**config.mk**
```make
export PLATFORM = ihp-sg13g2
export DESIGN_NAME = divider_32bit_flat
export DESIGN_NICKNAME = d
export VERILOG_FILES = /design/src/rtl/divider_32bit_if.sv /design/src/rtl/divider_32bit.sv /design/src/flat_wrapper.sv
export SDC_FILE = /design/constraint.sdc
export NUM_CORES = 1
export LEC_CHECK = 0
export BUFFER_PORTS_ARGS = -buffer_cell sg13g2_buf_2
export CORE_ASPECT_RATIO = 0.5
export CORE_MARGIN = 25
export CORE_UTILIZATION = 45
export CTS_BUF_LIST = sg13g2_buf_4 sg13g2_buf_8 sg13g2_buf_16
export DETAILED_ROUTE_END_ITERATION = 8
export SETUP_SLACK_MARGIN = 0.02
export SYNTH_ARGS = -nofsm -noshare
export SYNTH_HDL_FRONTEND = slang
export SYNTH_SLANG_ARGS = --single-unit
```
**constraint.sdc**
```tcl
create_clock -name clock -period 3.67 [get_ports clock]
set_clock_uncertainty 0.2 [all_clocks]
set_input_delay 0.1835 -clock clock [delete_from_list [all_inputs] [get_ports clock]]
set_output_delay 0.1835 -clock clock [all_outputs]
set_load 0.05 [all_outputs]
```
**src/rtl/divider_32bit_if.sv**
```systemverilog
// rtl/divider_32bit_if.sv - start/operand/result bundle for divider_32bit
//
// Purpose: groups the divider's command and result signals. The requester
// drives the start pulse and operands; the divider returns the results and
// the ready strobe.
// Ports (signals):
//   ctrl_DIV   start pulse (requester -> divider)
//   dataA      32-bit two's-complement dividend
//   dataB      32-bit two's-complement divisor
//   Quotient   32-bit signed quotient, truncated toward zero
//   Remainder  32-bit signed remainder, sign of the dividend
//   Exception  divide-by-zero or 0x80000000 / -1
//   ResultRDY  one-cycle strobe marking valid results
interface divider_32bit_if;
  logic        ctrl_DIV;
  logic [31:0] dataA;
  logic [31:0] dataB;
  logic [31:0] Quotient;
  logic [31:0] Remainder;
  logic        Exception;
  logic        ResultRDY;

  modport master (
    output ctrl_DIV, dataA, dataB,
    input  Quotient, Remainder, Exception, ResultRDY
  );

  modport slave (
    input  ctrl_DIV, dataA, dataB,
    output Quotient, Remainder, Exception, ResultRDY
  );
endinterface

```
**src/rtl/divider_32bit.sv**
```systemverilog
// rtl/divider_32bit.sv - multi-cycle signed 32-bit restoring divider
//
// Purpose: signed 32/32 division, one quotient bit per cycle via a 33-bit
// trial subtraction. Start edge + 32 iterations + 1 result edge; ResultRDY
// pulses for one cycle after the result edge.
// Ports:
//   clock  sole clock, rising edge
//   reset  synchronous, active-high
//   bus    divider_32bit_if.slave (ctrl_DIV, dataA, dataB in;
//          Quotient, Remainder, Exception, ResultRDY out, all registered)
module divider_32bit (
  input  logic            clock,
  input  logic            reset,
  divider_32bit_if.slave  bus
);

  typedef enum logic [1:0] {IDLE, RUN, DONE} state_t;

  state_t      state, state_nxt;
  logic [5:0]  cnt;
  logic [31:0] d_reg;       // dividend bits shift out, quotient bits shift in
  logic [31:0] b_reg;       // |divisor|
  // The partial remainder always stays below |divisor| <= 2^31, so it fits
  // in 32 bits; the 33rd bit only exists in the shifted/trial values.
  logic [31:0] p_reg;
  logic        sign_a, sign_b;
  logic        exc_zero, exc_ovf;

  logic [31:0] quotient_q, remainder_q;
  logic        exception_q, rdy_q;

  logic        start, last_iter;
  logic [31:0] abs_a, abs_b;
  logic [32:0] p_shift, trial;
  logic [31:0] q_signed, r_signed;

  assign start     = bus.ctrl_DIV;
  assign last_iter = (state == RUN) && (cnt == 6'd32);

  // |0x80000000| wraps back to 0x80000000, which is correct read unsigned.
  assign abs_a = bus.dataA[31] ? (~bus.dataA + 32'd1) : bus.dataA;
  assign abs_b = bus.dataB[31] ? (~bus.dataB + 32'd1) : bus.dataB;

  assign p_shift = {p_reg, d_reg[31]};
  assign trial   = p_shift - {1'b0, b_reg};

  // After 32 iterations d_reg holds the quotient magnitude, p_reg the remainder.
  assign q_signed = (sign_a ^ sign_b) ? (~d_reg + 32'd1) : d_reg;
  assign r_signed = sign_a ? (~p_reg + 32'd1) : p_reg;

  always_ff @(posedge clock) begin
    if (reset) state <= IDLE;
    else       state <= state_nxt;
  end

  always_comb begin
    state_nxt = state;
    if (start) begin
      state_nxt = RUN;
    end else begin
      case (state)
        IDLE:    state_nxt = IDLE;
        RUN:     state_nxt = last_iter ? DONE : RUN;
        DONE:    state_nxt = IDLE;
        default: state_nxt = IDLE;
      endcase
    end
  end

  always_ff @(posedge clock) begin
    if (reset) begin
      cnt         <= 6'd0;
      d_reg       <= 32'd0;
      b_reg       <= 32'd0;
      p_reg       <= 32'd0;
      sign_a      <= 1'b0;
      sign_b      <= 1'b0;
      exc_zero    <= 1'b0;
      exc_ovf     <= 1'b0;
      quotient_q  <= 32'd0;
      remainder_q <= 32'd0;
      exception_q <= 1'b0;
      rdy_q       <= 1'b0;
    end else begin
      rdy_q <= 1'b0;
      if (start) begin
        // A start in RUN or DONE simply overwrites the operation in flight.
        d_reg    <= abs_a;
        b_reg    <= abs_b;
        p_reg    <= 32'd0;
        cnt      <= 6'd0;
        sign_a   <= bus.dataA[31];
        sign_b   <= bus.dataB[31];
        exc_zero <= (bus.dataB == 32'd0);
        exc_ovf  <= (bus.dataA == 32'h8000_0000) && (bus.dataB == 32'hFFFF_FFFF);
      end else if (state == RUN) begin
        if (last_iter) begin
          // Exception cases still iterate so latency is uniform; results are
          // overridden here.
          if (exc_zero) begin
            quotient_q  <= 32'd0;
            remainder_q <= 32'd0;
          end else if (exc_ovf) begin
            quotient_q  <= 32'h8000_0000;
            remainder_q <= 32'd0;
          end else begin
            quotient_q  <= q_signed;
            remainder_q <= r_signed;
          end
          exception_q <= exc_zero | exc_ovf;
          rdy_q       <= 1'b1;
        end else begin
          cnt   <= cnt + 6'd1;
          p_reg <= trial[32] ? p_shift[31:0] : trial[31:0];
          d_reg <= {d_reg[30:0], ~trial[32]};
        end
      end
    end
  end

  assign bus.Quotient  = quotient_q;
  assign bus.Remainder = remainder_q;
  assign bus.Exception = exception_q;
  assign bus.ResultRDY = rdy_q;

endmodule

```
**src/flat_wrapper.sv**
```systemverilog
// flat-port wrapper written by rule: the top's interface ports become plain ports
module divider_32bit_flat 
  (clock, reset, bus_ctrl_DIV, bus_dataA, bus_dataB, bus_Quotient, bus_Remainder, bus_Exception, bus_ResultRDY);
  divider_32bit_if bus_i ();
  input  logic clock;
  input  logic reset;
  input wire logic [$bits(bus_i.ctrl_DIV)-1:0] bus_ctrl_DIV;
  input wire logic [$bits(bus_i.dataA)-1:0] bus_dataA;
  input wire logic [$bits(bus_i.dataB)-1:0] bus_dataB;
  output wire logic [$bits(bus_i.Quotient)-1:0] bus_Quotient;
  output wire logic [$bits(bus_i.Remainder)-1:0] bus_Remainder;
  output wire logic [$bits(bus_i.Exception)-1:0] bus_Exception;
  output wire logic [$bits(bus_i.ResultRDY)-1:0] bus_ResultRDY;
  assign bus_i.ctrl_DIV = bus_ctrl_DIV;
  assign bus_i.dataA = bus_dataA;
  assign bus_i.dataB = bus_dataB;
  assign bus_Quotient = bus_i.Quotient;
  assign bus_Remainder = bus_i.Remainder;
  assign bus_Exception = bus_i.Exception;
  assign bus_ResultRDY = bus_i.ResultRDY;
  divider_32bit u_core (.clock(clock), .reset(reset), .bus(bus_i));
endmodule
```
**ihp-sg13g2_excerpts/config.mk**
```make
# From ihp-sg13g2/config.mk (excerpt)
# A value set with ?= is a default, which the design's own settings replace.
export DONT_USE_CELLS += \
sg13g2_lgcp_1 \
sg13g2_sighold \
sg13g2_slgcp_1 \
sg13g2_dfrbp_2
export IO_PLACER_V ?= Metal2
export IO_PLACER_H ?= Metal3
export MIN_ROUTING_LAYER    ?= Metal2
export MAX_ROUTING_LAYER    ?= Metal5
```
**ihp-sg13g2_excerpts/tech.lef**
```lef
# From ihp-sg13g2/lef/sg13g2_tech.lef (excerpt)
LAYER Metal1
  TYPE ROUTING ;
  DIRECTION HORIZONTAL ;
  PITCH 0.42 ;
  WIDTH 0.16 ;
END Metal1
LAYER Metal2
  TYPE ROUTING ;
  DIRECTION VERTICAL ;
  PITCH 0.48 ;
  WIDTH 0.20 ;
END Metal2
LAYER Metal3
  TYPE ROUTING ;
  DIRECTION HORIZONTAL ;
  PITCH 0.42 ;
  WIDTH 0.20 ;
END Metal3
LAYER Metal4
  TYPE ROUTING ;
  DIRECTION VERTICAL ;
  PITCH 0.48 ;
  WIDTH 0.20 ;
END Metal4
LAYER Metal5
  TYPE ROUTING ;
  DIRECTION HORIZONTAL ;
  PITCH 0.42 ;
  WIDTH 0.20 ;
END Metal5
# From ihp-sg13g2/lef/sg13g2_stdcell.lef (excerpt)
SITE CoreSite
  CLASS CORE ;
  SIZE 0.48 BY 3.78 ;
END CoreSite
```
**ihp-sg13g2_excerpts/setRC.tcl**
```tcl
# From ihp-sg13g2/setRC.tcl (excerpt)
# Resistance in kohm and capacitance in pF, per um of wire. Final timing uses extracted values instead.
set_layer_rc -layer Metal2 -resistance 2.53519E-03 -capacitance 1.69121E-04
set_layer_rc -layer Metal3 -resistance 1.54329E-03 -capacitance 1.82832E-04
set_layer_rc -layer Metal4 -resistance 6.31424E-04 -capacitance 1.66454E-04
set_layer_rc -layer Metal5 -resistance 6.84051E-04 -capacitance 8.57431E-05
set_wire_rc -signal -resistance 2.07259E-03 -capacitance 1.73072E-04
set_wire_rc -clock -resistance 2.48603E-03 -capacitance 1.44812E-04
```
**ihp-sg13g2_excerpts/cells.lib**
```liberty
/* Excerpt of the cell library that the flow read, with its values unchanged. Cells: for some kinds
   of gate, the type with the most instances after synthesis of run 1. It also covers part of the
   worst setup path after layout of run 1. Delay tables are given for some arcs of that path, cut to
   the rows and columns near its slews and loads. Other cells, attributes and tables are omitted. */
/* ihp-sg13g2/lib/sg13g2_stdcell_typ_1p20V_25C.lib */
library (sg13g2_stdcell_typ_1p20V_25C) {
  delay_model : table_lookup;
  capacitive_load_unit (1,pf);
  leakage_power_unit : "1pW";
  time_unit : "1ns";
  voltage_unit : "1V";
  nom_temperature : 25;
  nom_voltage : 1.2;
  operating_conditions (sg13g2_stdcell_typ_1p20V_25C) {
    process : 1;
    temperature : 25;
    voltage : 1.2;
  }
  lu_table_template (TIMING_DELAY_7x7ds1) {
    variable_1 : input_net_transition;
    variable_2 : total_output_net_capacitance;
  }
  cell (sg13g2_dfrbpq_1) {
    area : 48.9888;
    cell_leakage_power : 510.516;
    pin (Q) {
      direction : "output";
      function : "IQ";
      max_capacitance : 0.3;
    }
    pin (CLK) {
      direction : "input";
      capacitance : 0.00276968;
      rise_capacitance : 0.00296935;
      fall_capacitance : 0.00253673;
    }
    pin (D) {
      direction : "input";
      capacitance : 0.00141962;
      rise_capacitance : 0.00140953;
      fall_capacitance : 0.00142972;
    }
    pin (RESET_B) {
      direction : "input";
      capacitance : 0.00508666;
      rise_capacitance : 0.00509659;
      fall_capacitance : 0.00507838;
    }
    ff (IQ,IQN) {
      clear : "RESET_B'";
      clocked_on : "CLK";
      next_state : "D";
    }
  }
  cell (sg13g2_dlygate4sd3_1) {
    area : 16.3296;
    pin (X) {
      direction : "output";
      function : "A";
      max_capacitance : 0.3;
      timing () {
        related_pin : "A";
        timing_sense : positive_unate;
        timing_type : combinational;
        cell_rise (TIMING_DELAY_7x7ds1) {
          index_1 ("0.0966, 0.174");
          index_2 ("0.001, 0.0234");
          values ( \
            "0.385669, 0.463611", \
            "0.415674, 0.493533" \
          );
        }
      }
    }
    pin (A) {
      direction : "input";
      capacitance : 0.00150175;
      rise_capacitance : 0.00148316;
      fall_capacitance : 0.00152035;
    }
  }
  cell (sg13g2_nand2_1) {
    area : 7.2576;
    cell_leakage_power : 81.2456;
    pin (Y) {
      direction : "output";
      function : "!(A*B)";
      max_capacitance : 0.3;
    }
    pin (A) {
      direction : "input";
      capacitance : 0.00288593;
      rise_capacitance : 0.00292764;
      fall_capacitance : 0.00284422;
    }
    pin (B) {
      direction : "input";
      capacitance : 0.00297812;
      rise_capacitance : 0.00309603;
      fall_capacitance : 0.0028602;
    }
  }
  cell (sg13g2_nand4_1) {
    area : 10.8864;
    pin (Y) {
      direction : "output";
      function : "!(A*B*C*D)";
      max_capacitance : 0.3;
      timing () {
        related_pin : "C";
        timing_sense : negative_unate;
        timing_type : combinational;
        cell_fall (TIMING_DELAY_7x7ds1) {
          index_1 ("0.174, 0.3294, 0.6408");
          index_2 ("0.001, 0.0234");
          values ( \
            "0.122763, 0.31317", \
            "0.149237, 0.359991", \
            "0.184844, 0.43981" \
          );
        }
      }
    }
    pin (A) {
      direction : "input";
      capacitance : 0.00287103;
      rise_capacitance : 0.00290247;
      fall_capacitance : 0.00283958;
    }
    pin (B) {
      direction : "input";
      capacitance : 0.00301034;
      rise_capacitance : 0.00310698;
      fall_capacitance : 0.00291369;
    }
    pin (C) {
      direction : "input";
      capacitance : 0.00302907;
      rise_capacitance : 0.00313842;
      fall_capacitance : 0.00291972;
    }
    pin (D) {
      direction : "input";
      capacitance : 0.00299934;
      rise_capacitance : 0.00312127;
      fall_capacitance : 0.00287742;
    }
  }
  cell (sg13g2_nor2_1) {
    area : 7.2576;
    cell_leakage_power : 82.9235;
    pin (Y) {
      direction : "output";
      function : "!(A+B)";
      max_capacitance : 0.3;
    }
    pin (A) {
      direction : "input";
      capacitance : 0.00304068;
      rise_capacitance : 0.00301218;
      fall_capacitance : 0.00306918;
    }
    pin (B) {
      direction : "input";
      capacitance : 0.00291906;
      rise_capacitance : 0.00299277;
      fall_capacitance : 0.00284534;
    }
  }
  cell (sg13g2_nor2b_1) {
    area : 9.072;
    pin (Y) {
      direction : "output";
      function : "!(A+!B_N)";
      max_capacitance : 0.3;
      timing () {
        related_pin : "A";
        timing_sense : negative_unate;
        timing_type : combinational;
        cell_fall (TIMING_DELAY_7x7ds1) {
          index_1 ("0.0186, 0.0966");
          index_2 ("0.001, 0.0234");
          values ( \
            "0.0218649, 0.0737125", \
            "0.0430792, 0.119788" \
          );
        }
      }
    }
    pin (A) {
      direction : "input";
      capacitance : 0.00292348;
      rise_capacitance : 0.00299738;
      fall_capacitance : 0.00284958;
    }
    pin (B_N) {
      direction : "input";
      capacitance : 0.00226593;
      rise_capacitance : 0.00229613;
      fall_capacitance : 0.00223574;
    }
  }
  cell (sg13g2_nor3_1) {
    area : 9.072;
    pin (Y) {
      direction : "output";
      function : "!(A+B+C)";
      max_capacitance : 0.3;
      timing () {
        related_pin : "B";
        timing_sense : negative_unate;
        timing_type : combinational;
        cell_rise (TIMING_DELAY_7x7ds1) {
          index_1 ("0.0186, 0.0966");
          index_2 ("0.001, 0.0234, 0.039");
          values ( \
            "0.0713288, 0.270165, 0.406929", \
            "0.0964829, 0.298894, 0.436026" \
          );
        }
      }
    }
    pin (A) {
      direction : "input";
      capacitance : 0.00301098;
      rise_capacitance : 0.00297013;
      fall_capacitance : 0.00305182;
    }
    pin (B) {
      direction : "input";
      capacitance : 0.00302226;
      rise_capacitance : 0.00301265;
      fall_capacitance : 0.00303188;
    }
    pin (C) {
      direction : "input";
      capacitance : 0.00289876;
      rise_capacitance : 0.00297618;
      fall_capacitance : 0.00282134;
    }
  }
  cell (sg13g2_or4_1) {
    area : 14.5152;
    pin (X) {
      direction : "output";
      function : "(A+B+C+D)";
      max_capacitance : 0.3;
      timing () {
        related_pin : "A";
        timing_sense : positive_unate;
        timing_type : combinational;
        cell_fall (TIMING_DELAY_7x7ds1) {
          index_1 ("0.0186, 0.0966");
          index_2 ("0.001, 0.0234");
          values ( \
            "0.186325, 0.273292", \
            "0.21251, 0.299456" \
          );
        }
      }
    }
    pin (A) {
      direction : "input";
      capacitance : 0.00258785;
      rise_capacitance : 0.00260102;
      fall_capacitance : 0.00257468;
    }
    pin (B) {
      direction : "input";
      capacitance : 0.00249715;
      rise_capacitance : 0.00253225;
      fall_capacitance : 0.00246206;
    }
    pin (C) {
      direction : "input";
      capacitance : 0.00246439;
      rise_capacitance : 0.00251537;
      fall_capacitance : 0.00241342;
    }
    pin (D) {
      direction : "input";
      capacitance : 0.00238229;
      rise_capacitance : 0.00248657;
      fall_capacitance : 0.00227801;
    }
  }
}
```
# Use of the excerpt's cells after synthesis of run 1

Cells by type:

| library cell                  | number | area of all instances (sq um) |
|---|---|---|
| nor2_1                        | 183    | 1,328.1 |
| dfrbpq_1                      | 173    | 8,475.1 |
| nand2_1                       | 170    | 1,233.8 |
| nor3_1                        | 63     | 571.5 |
| nor2b_1                       | 52     | 471.7 |
| nand4_1                       | 15     | 163.3 |
| or4_1                         | 10     | 145.2 |
| types not in the excerpt (27) | 929    | 9,536.5 |
| total                         | 1,595  | 21,925.2 |

# Slew, load and delay along the final worst setup path of run 1

Loads are pin plus wire capacitance. Wire resistance can move a delay away from a plain table lookup.

Path type: input -> register
Arrival at the input port: 0.1835 ns

Arc by arc:

| library cell  | timing arc | edges        | input wire delay (ns) | slew at the input (ns) | fanout | load capacitance (pF) | cell delay (ns) | output arrival (ns) |
|---|---|---|---|---|---|---|---|---|
| dlygate4sd3_1 | A -> X     | fall -> fall | 0.0000                | 0.0001                 | 1      | 0.0062                | 0.3666          | 0.5502 |
| buf_2         | A -> X     | fall -> fall | 0.0001                | 0.0455                 | 3      | 0.0163                | 0.0942          | 0.6444 |
| or4_1         | A -> X     | fall -> fall | 0.0002                | 0.0374                 | 4      | 0.0195                | 0.2641          | 0.9088 |
| nor4_2        | C -> Y     | fall -> rise | 0.0004                | 0.0980                 | 4      | 0.0229                | 0.2479          | 1.1570 |
| nand4_1       | B -> Y     | rise -> fall | 0.0006                | 0.2450                 | 5      | 0.0216                | 0.3195          | 1.4770 |
| nor4_2        | C -> Y     | fall -> rise | 0.0003                | 0.2820                 | 3      | 0.0144                | 0.2362          | 1.7136 |
| nand4_1       | C -> Y     | rise -> fall | 0.0002                | 0.1989                 | 4      | 0.0169                | 0.2643          | 1.9780 |
| or4_1         | D -> X     | fall -> fall | 0.0002                | 0.2217                 | 3      | 0.0136                | 0.2518          | 2.2299 |
| nor3_1        | C -> Y     | fall -> rise | 0.0002                | 0.0778                 | 2      | 0.0080                | 0.1374          | 2.3675 |
| nand2b_1      | B -> Y     | rise -> fall | 0.0001                | 0.1388                 | 3      | 0.0117                | 0.1244          | 2.4919 |
| nor4_1        | C -> Y     | fall -> rise | 0.0001                | 0.0903                 | 1      | 0.0035                | 0.1496          | 2.6416 |
| dlygate4sd3_1 | A -> X     | rise -> rise | 0.0000                | 0.1268                 | 2      | 0.0089                | 0.4249          | 3.0665 |
| nor2b_1       | A -> Y     | rise -> fall | 0.0001                | 0.0556                 | 1      | 0.0067                | 0.0480          | 3.1147 |
| nor3_1        | B -> Y     | fall -> rise | 0.0001                | 0.0342                 | 1      | 0.0020                | 0.0855          | 3.2002 |

Arrival time: 3.2002 ns
Data required time: 3.6323 ns
Path slack: 0.4321 ns

==> out/results.ini, run 1 <==
[worst_setup_path]
cp-end-kind=register
crit_required_ps=3630
path_class=input port to register
cp.arrival_ps=3200
cpPeakStageDelay_ps=420
cp-start-kind=input port
critical-path-slowest-cell=dlygate4sd3_1
crit_chain=dlygate4sd3_1, buf_2, or4_1, nor4_2, nand4_1, nor4_2, nand4_1, or4_1, nor3_1, nand2b_1, nor4_1, dlygate4sd3_1, nor2b_1, nor3_1
crit_fanout=5

[timing]
fin_ws_ps=432.1
tightest_slew_ps=565.9
setup-tns-final_ps=0
fanout_violations=1
period_minus_slack_ps=3238
setup_violations=0
period_share=0.8823
max_slew_margin=0.7743
drv_slew=0
grt_setup_unrepaired=false
hold_violations=0
fmax_ghz=0.3088

[layout]
mostFrequentLayoutCells=nor2_1 (183), dfrbpq_1 (173), tiehi (173), nand2_1 (170), o21ai_1 (152)
nFillCells=2643
syn_to_final_growth_pct=25.08
post-route-util=0.5823
final_layout_size_suffix_gt1_frac=0.09245
final_nets=2068
diodes=0
mostFrequentLayoutCell=nor2_1
finalNonFillerCells=2012

[route]
drt_iter0_markers=550
wirelength_mm=49.11
ant_nets=0
firstDrtPassIters=5
via_per_inst=5.796
routedWlPerCell_um=24.41
route.detailed.drc=0
vias=11662

[global_route]
grt_first_pass_wirelength_mm=76.22
track_usage=0.08480
antenna_found_initial=0
grt.overflow.total=0
grt_pass1_vias=11801
grt_max_degree=17

[pwr]
leakagePower_uw=1.382
ir_worst_vdd_mv=6.155
power.density_nw_per_um2=220.5
finalPower_uw=6047

[cts]
h-tree-depth=5
cts_made_buffers=49
cts_tree=built
clk_latency_ps=300
cts_setup_buffers=0
cts.path.max_buffers=3
clock_sinks=173
cts_root_buffer=buf_16
clkSlewWorstSetupHoldPaths_ps=20

[placed_design]
io_buffers=132
preCtsSetupSlack_ps=501.6
place_congestion=0.5199
place_hpwl_mm=38.39
placed_cells=1891

[floorplan]
tap_cells=0
die-width_um=362.2
dieArea_um2=74640
core_um2=47100
die_y_um=206.1
start_util=0.4655
ioPinCount=133
num_rows=40

[synthesis]
syn-cell-area_um2=21930
synth_top_area_share=0.3865
yosysUniqueCellTypes=34
yosysTopAreaCell=dfrbpq_1
synth_area_per_cell_um2=13.75
synthTopCellsByArea=dfrbpq_1 (39%), xnor2_1 (7.0%), o21ai_1 (6.3%)
synth_warnings=1
syn-instance-count=1595
ys_ff_latch=173
synth.yosys.seq_area_share=0.3865
ys.flop_type=dfrbpq_1

[status]
violations=max-fanout violations
status=finished, violations left

[worst_hold_path]
hp-class=input port to register

[job]
maxCapViolations=0

==> cell type report <==
class                           count  area (um^2)  share of cell area
Multi-Input combinational cell   1226        11970              0.4365
Sequential cell                   173         8475              0.3090
Timing Repair Buffer              330         3170              0.1156
Clock buffer                       49         2223             0.08104
Tie cell                          173         1256             0.04578
Inverter                           48        261.3            0.009526
Clock inverter                     13        70.76            0.002580
==> synth_stat cells, types with 2 or more instances <==
master,instances
a21oi_1,116
or3_1,9
nor4_1,25
buf_1,128
and3_1,2
buf_8,5
a21o_1,26
a221oi_1,17
xnor2_1,106
buf_4,6
or2_1,17
buf_2,7
o21ai_1,152
and2_1,12
mux2_1,11
nand2b_1,37
or4_1,10
xor2_1,54
nand3b_1,7
nor2b_1,52
nor3_1,63
nor2_1,183
nor4_2,3
inv_1,48
dfrbpq_1,173
a22oi_1,48
nand2_1,170
nand4_1,15
nand3_1,88
==> what timing repair did <==
item                                    4_1_cts  5_1_grt
endpoints found under the setup margin        0        0
endpoints found under the hold margin        58        0
hold buffers                                 59        0
gates resized for setup                       0        0
==> stage by stage <==
stage / area, um^2 / hold WS, ps
after global routing: 27430 / 29.42
after detailed placement: 24170 / 75.90
after floorplan: 23180 / 86.60
after global placement: 24170 / 72.01
after CTS: 27430 / 1.229
final: 27430 / 15.36
==> routing by layer <==
layer	GRT usage	vias up	routed length, um
Metal1	-	6199	-
Metal5	0	-	0
Metal2	0.2138	5215	26530
Metal3	0.1342	248	21210
Metal4	0	0	1377
==> worst max-delay path, delay by kind of cell <==
family | cells | cell delay, ps
buffers and inverters | 3 | 880
and+or+nand+nor | 11 | 2130
==> final timing paths <==
check,from,endpoint,slack [ps],cells after the start
hold / removal,bus_dataB[4],u_core.b_reg[4]$_SDFFE_PP0P_,20,5
setup / recovery,bus_dataA[1],u_core.d_reg[31]$_SDFFE_PP0P_,430,14
hold reg to reg,u_core.bus.Remainder[28]$_SDFFE_PP0P_,u_core.bus.Remainder[28]$_SDFFE_PP0P_,80,2
setup reg to reg,u_core.b_reg[0]$_SDFFE_PP0P_,u_core.p_reg[5]$_SDFFE_PP0P_,470,15
==> report_power, final <==
| group | switching, uW | internal, uW |
|---|---|---|
| sequential | 55.5 | 2630 |
| clock | 763 | 1940 |
| combinational | 380 | 272 |
| total | 1200 | 4850 |
==> cell families after synthesis <==
| logic type | after synthesis | synth area share |
|---|---|---|
| AO/OA/AOI/OAI | 360 | 0.1616 |
| XOR/XNOR | 160 | 0.1059 |
| buffers and inverters | 195 | 0.06720 |
| flip-flops | 173 | 0.3865 |
| multiplexers | 11 | 0.009103 |
| other | 1 | 0.0003310 |
| AND/OR/NAND/NOR | 695 | 0.2693 |
(Power assumes the default switching activity.)
==> inputs of run 2 (changes only) <==
- CORE_MARGIN: 25 -> 24
- CORE_UTILIZATION: 45 -> 35
==> run 2 against run 1 <==
The run still ends with max-fanout violations unresolved; global-route usage is 1.2 points lower; fmax fell by 2.6%; final area shrank 0.54%; count of clock-buffer cells in the layout did not move; via count grew 0.56%; largest cell class unchanged.
==> out/results.ini, run 2 (synthesis gave the netlist of run 1 again) <==
[status]
status=finished, violations left  ; unchanged
violations=max-fanout violations  ; unchanged

[cts]
cts_tree=built  ; unchanged
cts_made_buffers=49  ; unchanged
cts_root_buffer=buf_16  ; unchanged
clk_latency_ps=290  ; was 300 ps
cts.path.max_buffers=3  ; unchanged
cts_setup_buffers=0  ; unchanged
h-tree-depth=5  ; unchanged
clkSlewWorstSetupHoldPaths_ps=20  ; about the same
clock_sinks=173  ; unchanged

[route]
route.detailed.drc=0  ; unchanged
routedWlPerCell_um=25.70  ; was 24.41 um
wirelength_mm=51.40  ; was 49.11 mm
drt_iter0_markers=563  ; was 550
ant_nets=0  ; unchanged
vias=11727  ; was 11.66k
via_per_inst=5.864  ; was 5.796
firstDrtPassIters=4  ; was 5

[floorplan]
num_rows=46  ; was 40
start_util=0.3565  ; was 0.4655
core_um2=61510  ; was 47,100 um^2
die_y_um=225.0  ; was 206.1 um
die-width_um=402.0  ; was 362.2 um
tap_cells=0  ; unchanged
ioPinCount=133  ; unchanged
dieArea_um2=90440  ; was 74,640 um^2

[global_route]
antenna_found_initial=0  ; unchanged
grt.overflow.total=0  ; unchanged
grt_pass1_vias=11481  ; was 11.80k
track_usage=0.07233  ; was 0.08480
grt_first_pass_wirelength_mm=78.68  ; was 76.22 mm
grt_max_degree=17  ; unchanged

[timing]
tightest_slew_ps=592.6  ; was 565.9 ps
hold_violations=0  ; unchanged
max_slew_margin=0.7637  ; was 0.7743
setup-tns-final_ps=0  ; unchanged
period_minus_slack_ps=3325  ; was 3238 ps
grt_setup_unrepaired=false  ; unchanged
fanout_violations=1  ; unchanged
period_share=0.9060  ; was 0.8823
setup_violations=0  ; unchanged
fmax_ghz=0.3008  ; was 0.3088 GHz
drv_slew=0  ; unchanged

[placed_design]
io_buffers=132  ; unchanged
place_congestion=0.4596  ; was 0.5199
place_hpwl_mm=39.79  ; was 38.39 mm

[worst_setup_path]
crit_required_ps=3640  ; was 3630 ps
cp.arrival_ps=3290  ; was 3200 ps
cp-end-kind=register  ; unchanged
crit_fanout=6  ; was 5
cp-start-kind=register  ; was input port
path_class=register to register  ; was input port to register

[layout]
post-route-util=0.4435  ; was 0.5823
diodes=0  ; unchanged
mostFrequentLayoutCell=nor2_1  ; unchanged
final_nets=2056  ; was 2,068
mostFrequentLayoutCells=nor2_1 (183), dfrbpq_1 (173), tiehi (173), nand2_1 (170), o21ai_1 (152)  ; unchanged
multi_input_area_um2=11970  ; unchanged
syn_to_final_growth_pct=24.41  ; was 25.08%
final_layout_size_suffix_gt1_frac=0.09500  ; was 0.09245
nFillCells=3811  ; was 2,643
seq_area_um2=8475  ; unchanged

[pwr]
leakagePower_uw=2.279  ; was 1.382 uW
ir_worst_vdd_mv=12.17  ; was 6.155 mV
power.density_nw_per_um2=222.0  ; was 220.5 nW/um^2

[job]
maxCapViolations=0  ; unchanged

[worst_hold_path]
hp-class=input port to register  ; unchanged

run 2: layout make-up:
type / instances / area share
clock buffer: 49 / 0.08148
tie: 173 / 0.04603
timing repair buffer: 318 / 0.1108
multi-input combinational: 1226 / 0.4388
sequential: 173 / 0.3107
inverter: 48 / 0.009578
clock inverter: 13 / 0.002594
run 2: path summary, 6_finish.rpt:
check | from | end | slack, ps | cells after the start
hold / removal | bus_dataB[23] | u_core.b_reg[23]$_SDFFE_PP0P_ | 10 | 4
setup reg to reg | u_core.b_reg[0]$_SDFFE_PP0P_ | u_core.p_reg[4]$_SDFFE_PP0P_ | 350 | 14
hold reg to reg | u_core.bus.Quotient[30]$_SDFFE_PP0P_ | u_core.bus.Quotient[30]$_SDFFE_PP0P_ | 80 | 2
setup / recovery | u_core.b_reg[0]$_SDFFE_PP0P_ | u_core.p_reg[4]$_SDFFE_PP0P_ | 350 | 14
run 2: what timing repair did:
action	CTS	global route
setup endpoints to repair	0	0
endpoints found under the hold margin	53	0
hold buffers	51	0
gates resized for setup	0	0
run 2: metrics by stage:
stage | total power [uW] | instances | hold WS, ps | setup slack (ps) | area, um^2
2_1_floorplan | 3148 | 1767 | 86.60 | 1198 | 23180
3_3_place_gp | 3309 | 1887 | 72.76 | 483.7 | 24150
3_5_place_dp | 3314 | 1887 | 75.19 | 429.8 | 24150
4_1_cts | 6069 | 2000 | 2.543 | 403.7 | 27280
5_1_grt | 6234 | 2000 | 22.49 | 59.97 | 27280
6_report | 6056 | 2000 | 13.16 | 345.1 | 27280
run 2: critical path, cell delays in order, from the launching register on:
cell and delay, ps:
dfrbpq_1 200, nor2b_2 150, a221oi_1 160, o21ai_1 240, a21oi_2 110, o21ai_1 260, a21o_1 250, a221oi_1 150
or4_1 230, a221oi_1 350, xnor2_1 360, buf_2 210, buf_1 150, a21o_1 130, nand3_1 60
run 2: where the power goes:
part	switching [uW]	internal, uW
clock	766	1940
sequential	56.6	2630
combinational	389	267
total	1210	4840
run 2: routing by layer:
layer,vias to the layer above,part of all wire,track usage,routed length (um)
Metal3,273,0.40,0.1071,20650
Metal4,0,0.036,0.003423,1842
Metal5,-,0,0,0
Metal1,6163,-,-,-
Metal2,5291,0.56,0.1869,28910
==> inputs of run 3 (changes only) <==
==> constraint.sdc (replaced) <==
create_clock -name clock -period 3.67 [get_ports clock]
set_clock_uncertainty 0.2 [all_clocks]
set_input_delay 0.734 -clock clock [delete_from_list [all_inputs] [get_ports clock]]
set_output_delay 0.734 -clock clock [all_outputs]
set_load 0.05 [all_outputs]
==> run 3 against run 2 <==
The flow still finishes with violations (max-fanout violations); register-to-register slack worse by 50 ps; sequential power barely moved; clock power is essentially flat; hold slack gained 66 ps; combinational power fell by 5.5%; count of clock-buffer cells in the layout stayed put; utilization down 1.3 points; die area unchanged; via count fell by 1.7%.
==> out/results.ini, run 3 (synthesis gave the netlist of run 1 again) <==
[timing]
grt_setup_unrepaired=false  ; unchanged
fanout_violations=1  ; unchanged
drv_slew=0  ; unchanged
period_share=0.9203  ; was 0.9060
hold_violations=0  ; unchanged
tightest_slew_ps=542.7  ; was 592.6 ps
fmax_ghz=0.2961  ; was 0.3008 GHz
setup_violations=0  ; unchanged
fin_ws_ps=292.4  ; was 345.1 ps
fin_hold_ws_ps=78.74  ; was 13.16 ps
max_slew_margin=0.7835  ; was 0.7637
period_minus_slack_ps=3378  ; was 3325 ps
setup-tns-final_ps=0  ; unchanged

[job]
maxCapViolations=0  ; unchanged

[global_route]
grt.overflow.total=0  ; unchanged
grt_first_pass_wirelength_mm=76.33  ; was 78.68 mm
grt_max_degree=17  ; unchanged
antenna_found_initial=0  ; unchanged
track_usage=0.07095  ; was 0.07233
grt_pass1_vias=11228  ; was 11.48k

[worst_setup_path]
cp.arrival_ps=3340  ; was 3290 ps
crit_family=compound AO/OA/AOI/OAI gates  ; unchanged
critical-path-slowest-cell=a221oi_1  ; was xnor2_1
cpPeakStageDelay_ps=360  ; about the same
cp-start-kind=register  ; unchanged
crit_chain=nor2b_2, a221oi_1, o21ai_1, a21oi_2, o21ai_1, a21o_1, a221oi_1, or4_1, a221oi_1, xnor2_1, buf_1, buf_1, buf_1, a21o_1, nand3_1  ; was nor2b_2, a221oi_1, o21ai_1, a21oi_2, o21ai_1, a21o_1, a221oi_1, or4_1, a221oi_1, xnor2_1, buf_2, buf_1, a21o_1, nand3_1
crit_required_ps=3630  ; was 3640 ps
crit_buf_inv=3  ; was 2
cp-end-kind=register  ; unchanged
path_class=register to register  ; unchanged
crit_fanout=8  ; was 6

[route]
drt-metal2-wl_mm=28.51  ; was 28.91 mm
route.detailed.drc=0  ; unchanged
metal4_length_mm=1.890  ; was 1.842 mm
firstDrtPassIters=5  ; was 4
ant_nets=0  ; unchanged
drt_iter0_markers=580  ; was 563
routedWlPerCell_um=25.87  ; was 25.70 um
via_per_inst=5.906  ; was 5.864
dr_wl_metal3_mm=20.04  ; was 20.65 mm
vias=11522  ; was 11.73k
wirelength_mm=50.47  ; was 51.40 mm

[layout]
nFillCells=3878  ; was 3,811
seq_area_um2=8475  ; unchanged
diodes=0  ; unchanged
final_layout_size_suffix_gt1_frac=0.09585  ; was 0.09500
syn_to_final_growth_pct=20.63  ; was 24.41%
multi_input_area_um2=11970  ; unchanged
final_nets=2007  ; was 2,056
design_area_um2=26450  ; was 27,280 um^2
mostFrequentLayoutCell=nor2_1  ; unchanged
mostFrequentLayoutCells=nor2_1 (183), dfrbpq_1 (173), tiehi (173), nand2_1 (170), o21ai_1 (152)  ; unchanged

[cts]
h-tree-depth=5  ; unchanged
cts_tree=built  ; unchanged
clkSlewWorstSetupHoldPaths_ps=20  ; about the same
cts_hold_buf=0  ; was 51
cts-resized-gates=0  ; unchanged
cts_made_buffers=49  ; unchanged
cts_root_buffer=buf_16  ; unchanged
cts.path.max_buffers=3  ; unchanged
clock_sinks=173  ; unchanged
clk_latency_ps=290  ; about the same
cts_setup_buffers=0  ; unchanged

[floorplan]
start_util=0.3565  ; unchanged
num_rows=46  ; unchanged
core_um2=61510  ; unchanged
tap_cells=0  ; unchanged
ioPinCount=133  ; unchanged
die_y_um=225.0  ; unchanged
die-width_um=402.0  ; unchanged
dieArea_um2=90440  ; unchanged

[placed_design]
dpl-instance-area_um2=24160  ; was 24,150 um^2
place_congestion=0.4476  ; was 0.4596
io_buffers=132  ; unchanged
preCtsSetupSlack_ps=339.0  ; was 429.8 ps
place_hpwl_mm=39.93  ; was 39.79 mm

[pwr]
ir_worst_vdd_mv=6.780  ; was 12.17 mV
leakagePower_uw=2.314  ; was 2.279 uW
power.density_nw_per_um2=227.2  ; was 222.0 nW/um^2

[worst_hold_path]
hp-class=register to register  ; was input port to register

[status]
violations=max-fanout violations  ; unchanged
status=finished, violations left  ; unchanged

## run 3: cell types whose count changed in the layout (fill, tap and decap cells not counted), sizes merged
cell and delta:
buf +2, dlygate4sd3 -51
## run 3: worst paths after layout
kind,startpoint,end,slack [ps],depth (start not counted)
min,u_core.bus.Remainder[29]$_SDFFE_PP0P_,u_core.bus.Remainder[29]$_SDFFE_PP0P_,80,2
min reg2reg,u_core.bus.Remainder[29]$_SDFFE_PP0P_,u_core.bus.Remainder[29]$_SDFFE_PP0P_,80,2
max reg2reg,u_core.b_reg[0]$_SDFFE_PP0P_,u_core.p_reg[5]$_SDFFE_PP0P_,290,15
max,u_core.b_reg[0]$_SDFFE_PP0P_,u_core.p_reg[5]$_SDFFE_PP0P_,290,15
## run 3: stage by stage
step | utilization | instances | power (uW)
finish | 0.4300 | 1951 | 6008
global route | 0.4300 | 1951 | 6197
CTS | 0.4300 | 1951 | 6026
detailed placement | 0.3927 | 1889 | 3316
global placement | 0.3927 | 1889 | 3309
floorplan | - | 1767 | 3148
## run 3: tightest hold or removal path: cells and delay by family (launching register included)
kind             cells  cell delay (ps)
AO/OA/AOI/OAI        1               40
flip-flops           1              170
AND/OR/NAND/NOR      1               40
## run 3: layer usage
layer   share of wire  track usage
Metal2           0.56       0.1850
Metal3           0.40       0.1058
Metal4          0.037    0.0007863
Metal5        0.00071            0
## run 3: area by class of cell
cell class	count	area share
tie cells	173	0.04747
multi-input cells	1226	0.4526
clock buffers	49	0.08403
flip-flops and latches	173	0.3204
clock inverters	13	0.002675
inverters	48	0.009878
repair buffers	269	0.08293
## run 3: report_power, final
| group | internal, uW | switching [uW] |
|---|---|---|
| Sequential | 2630 | 58.0 |
| Clock | 1940 | 753 |
| Combinational | 237 | 383 |
| Total | 4810 | 1190 |
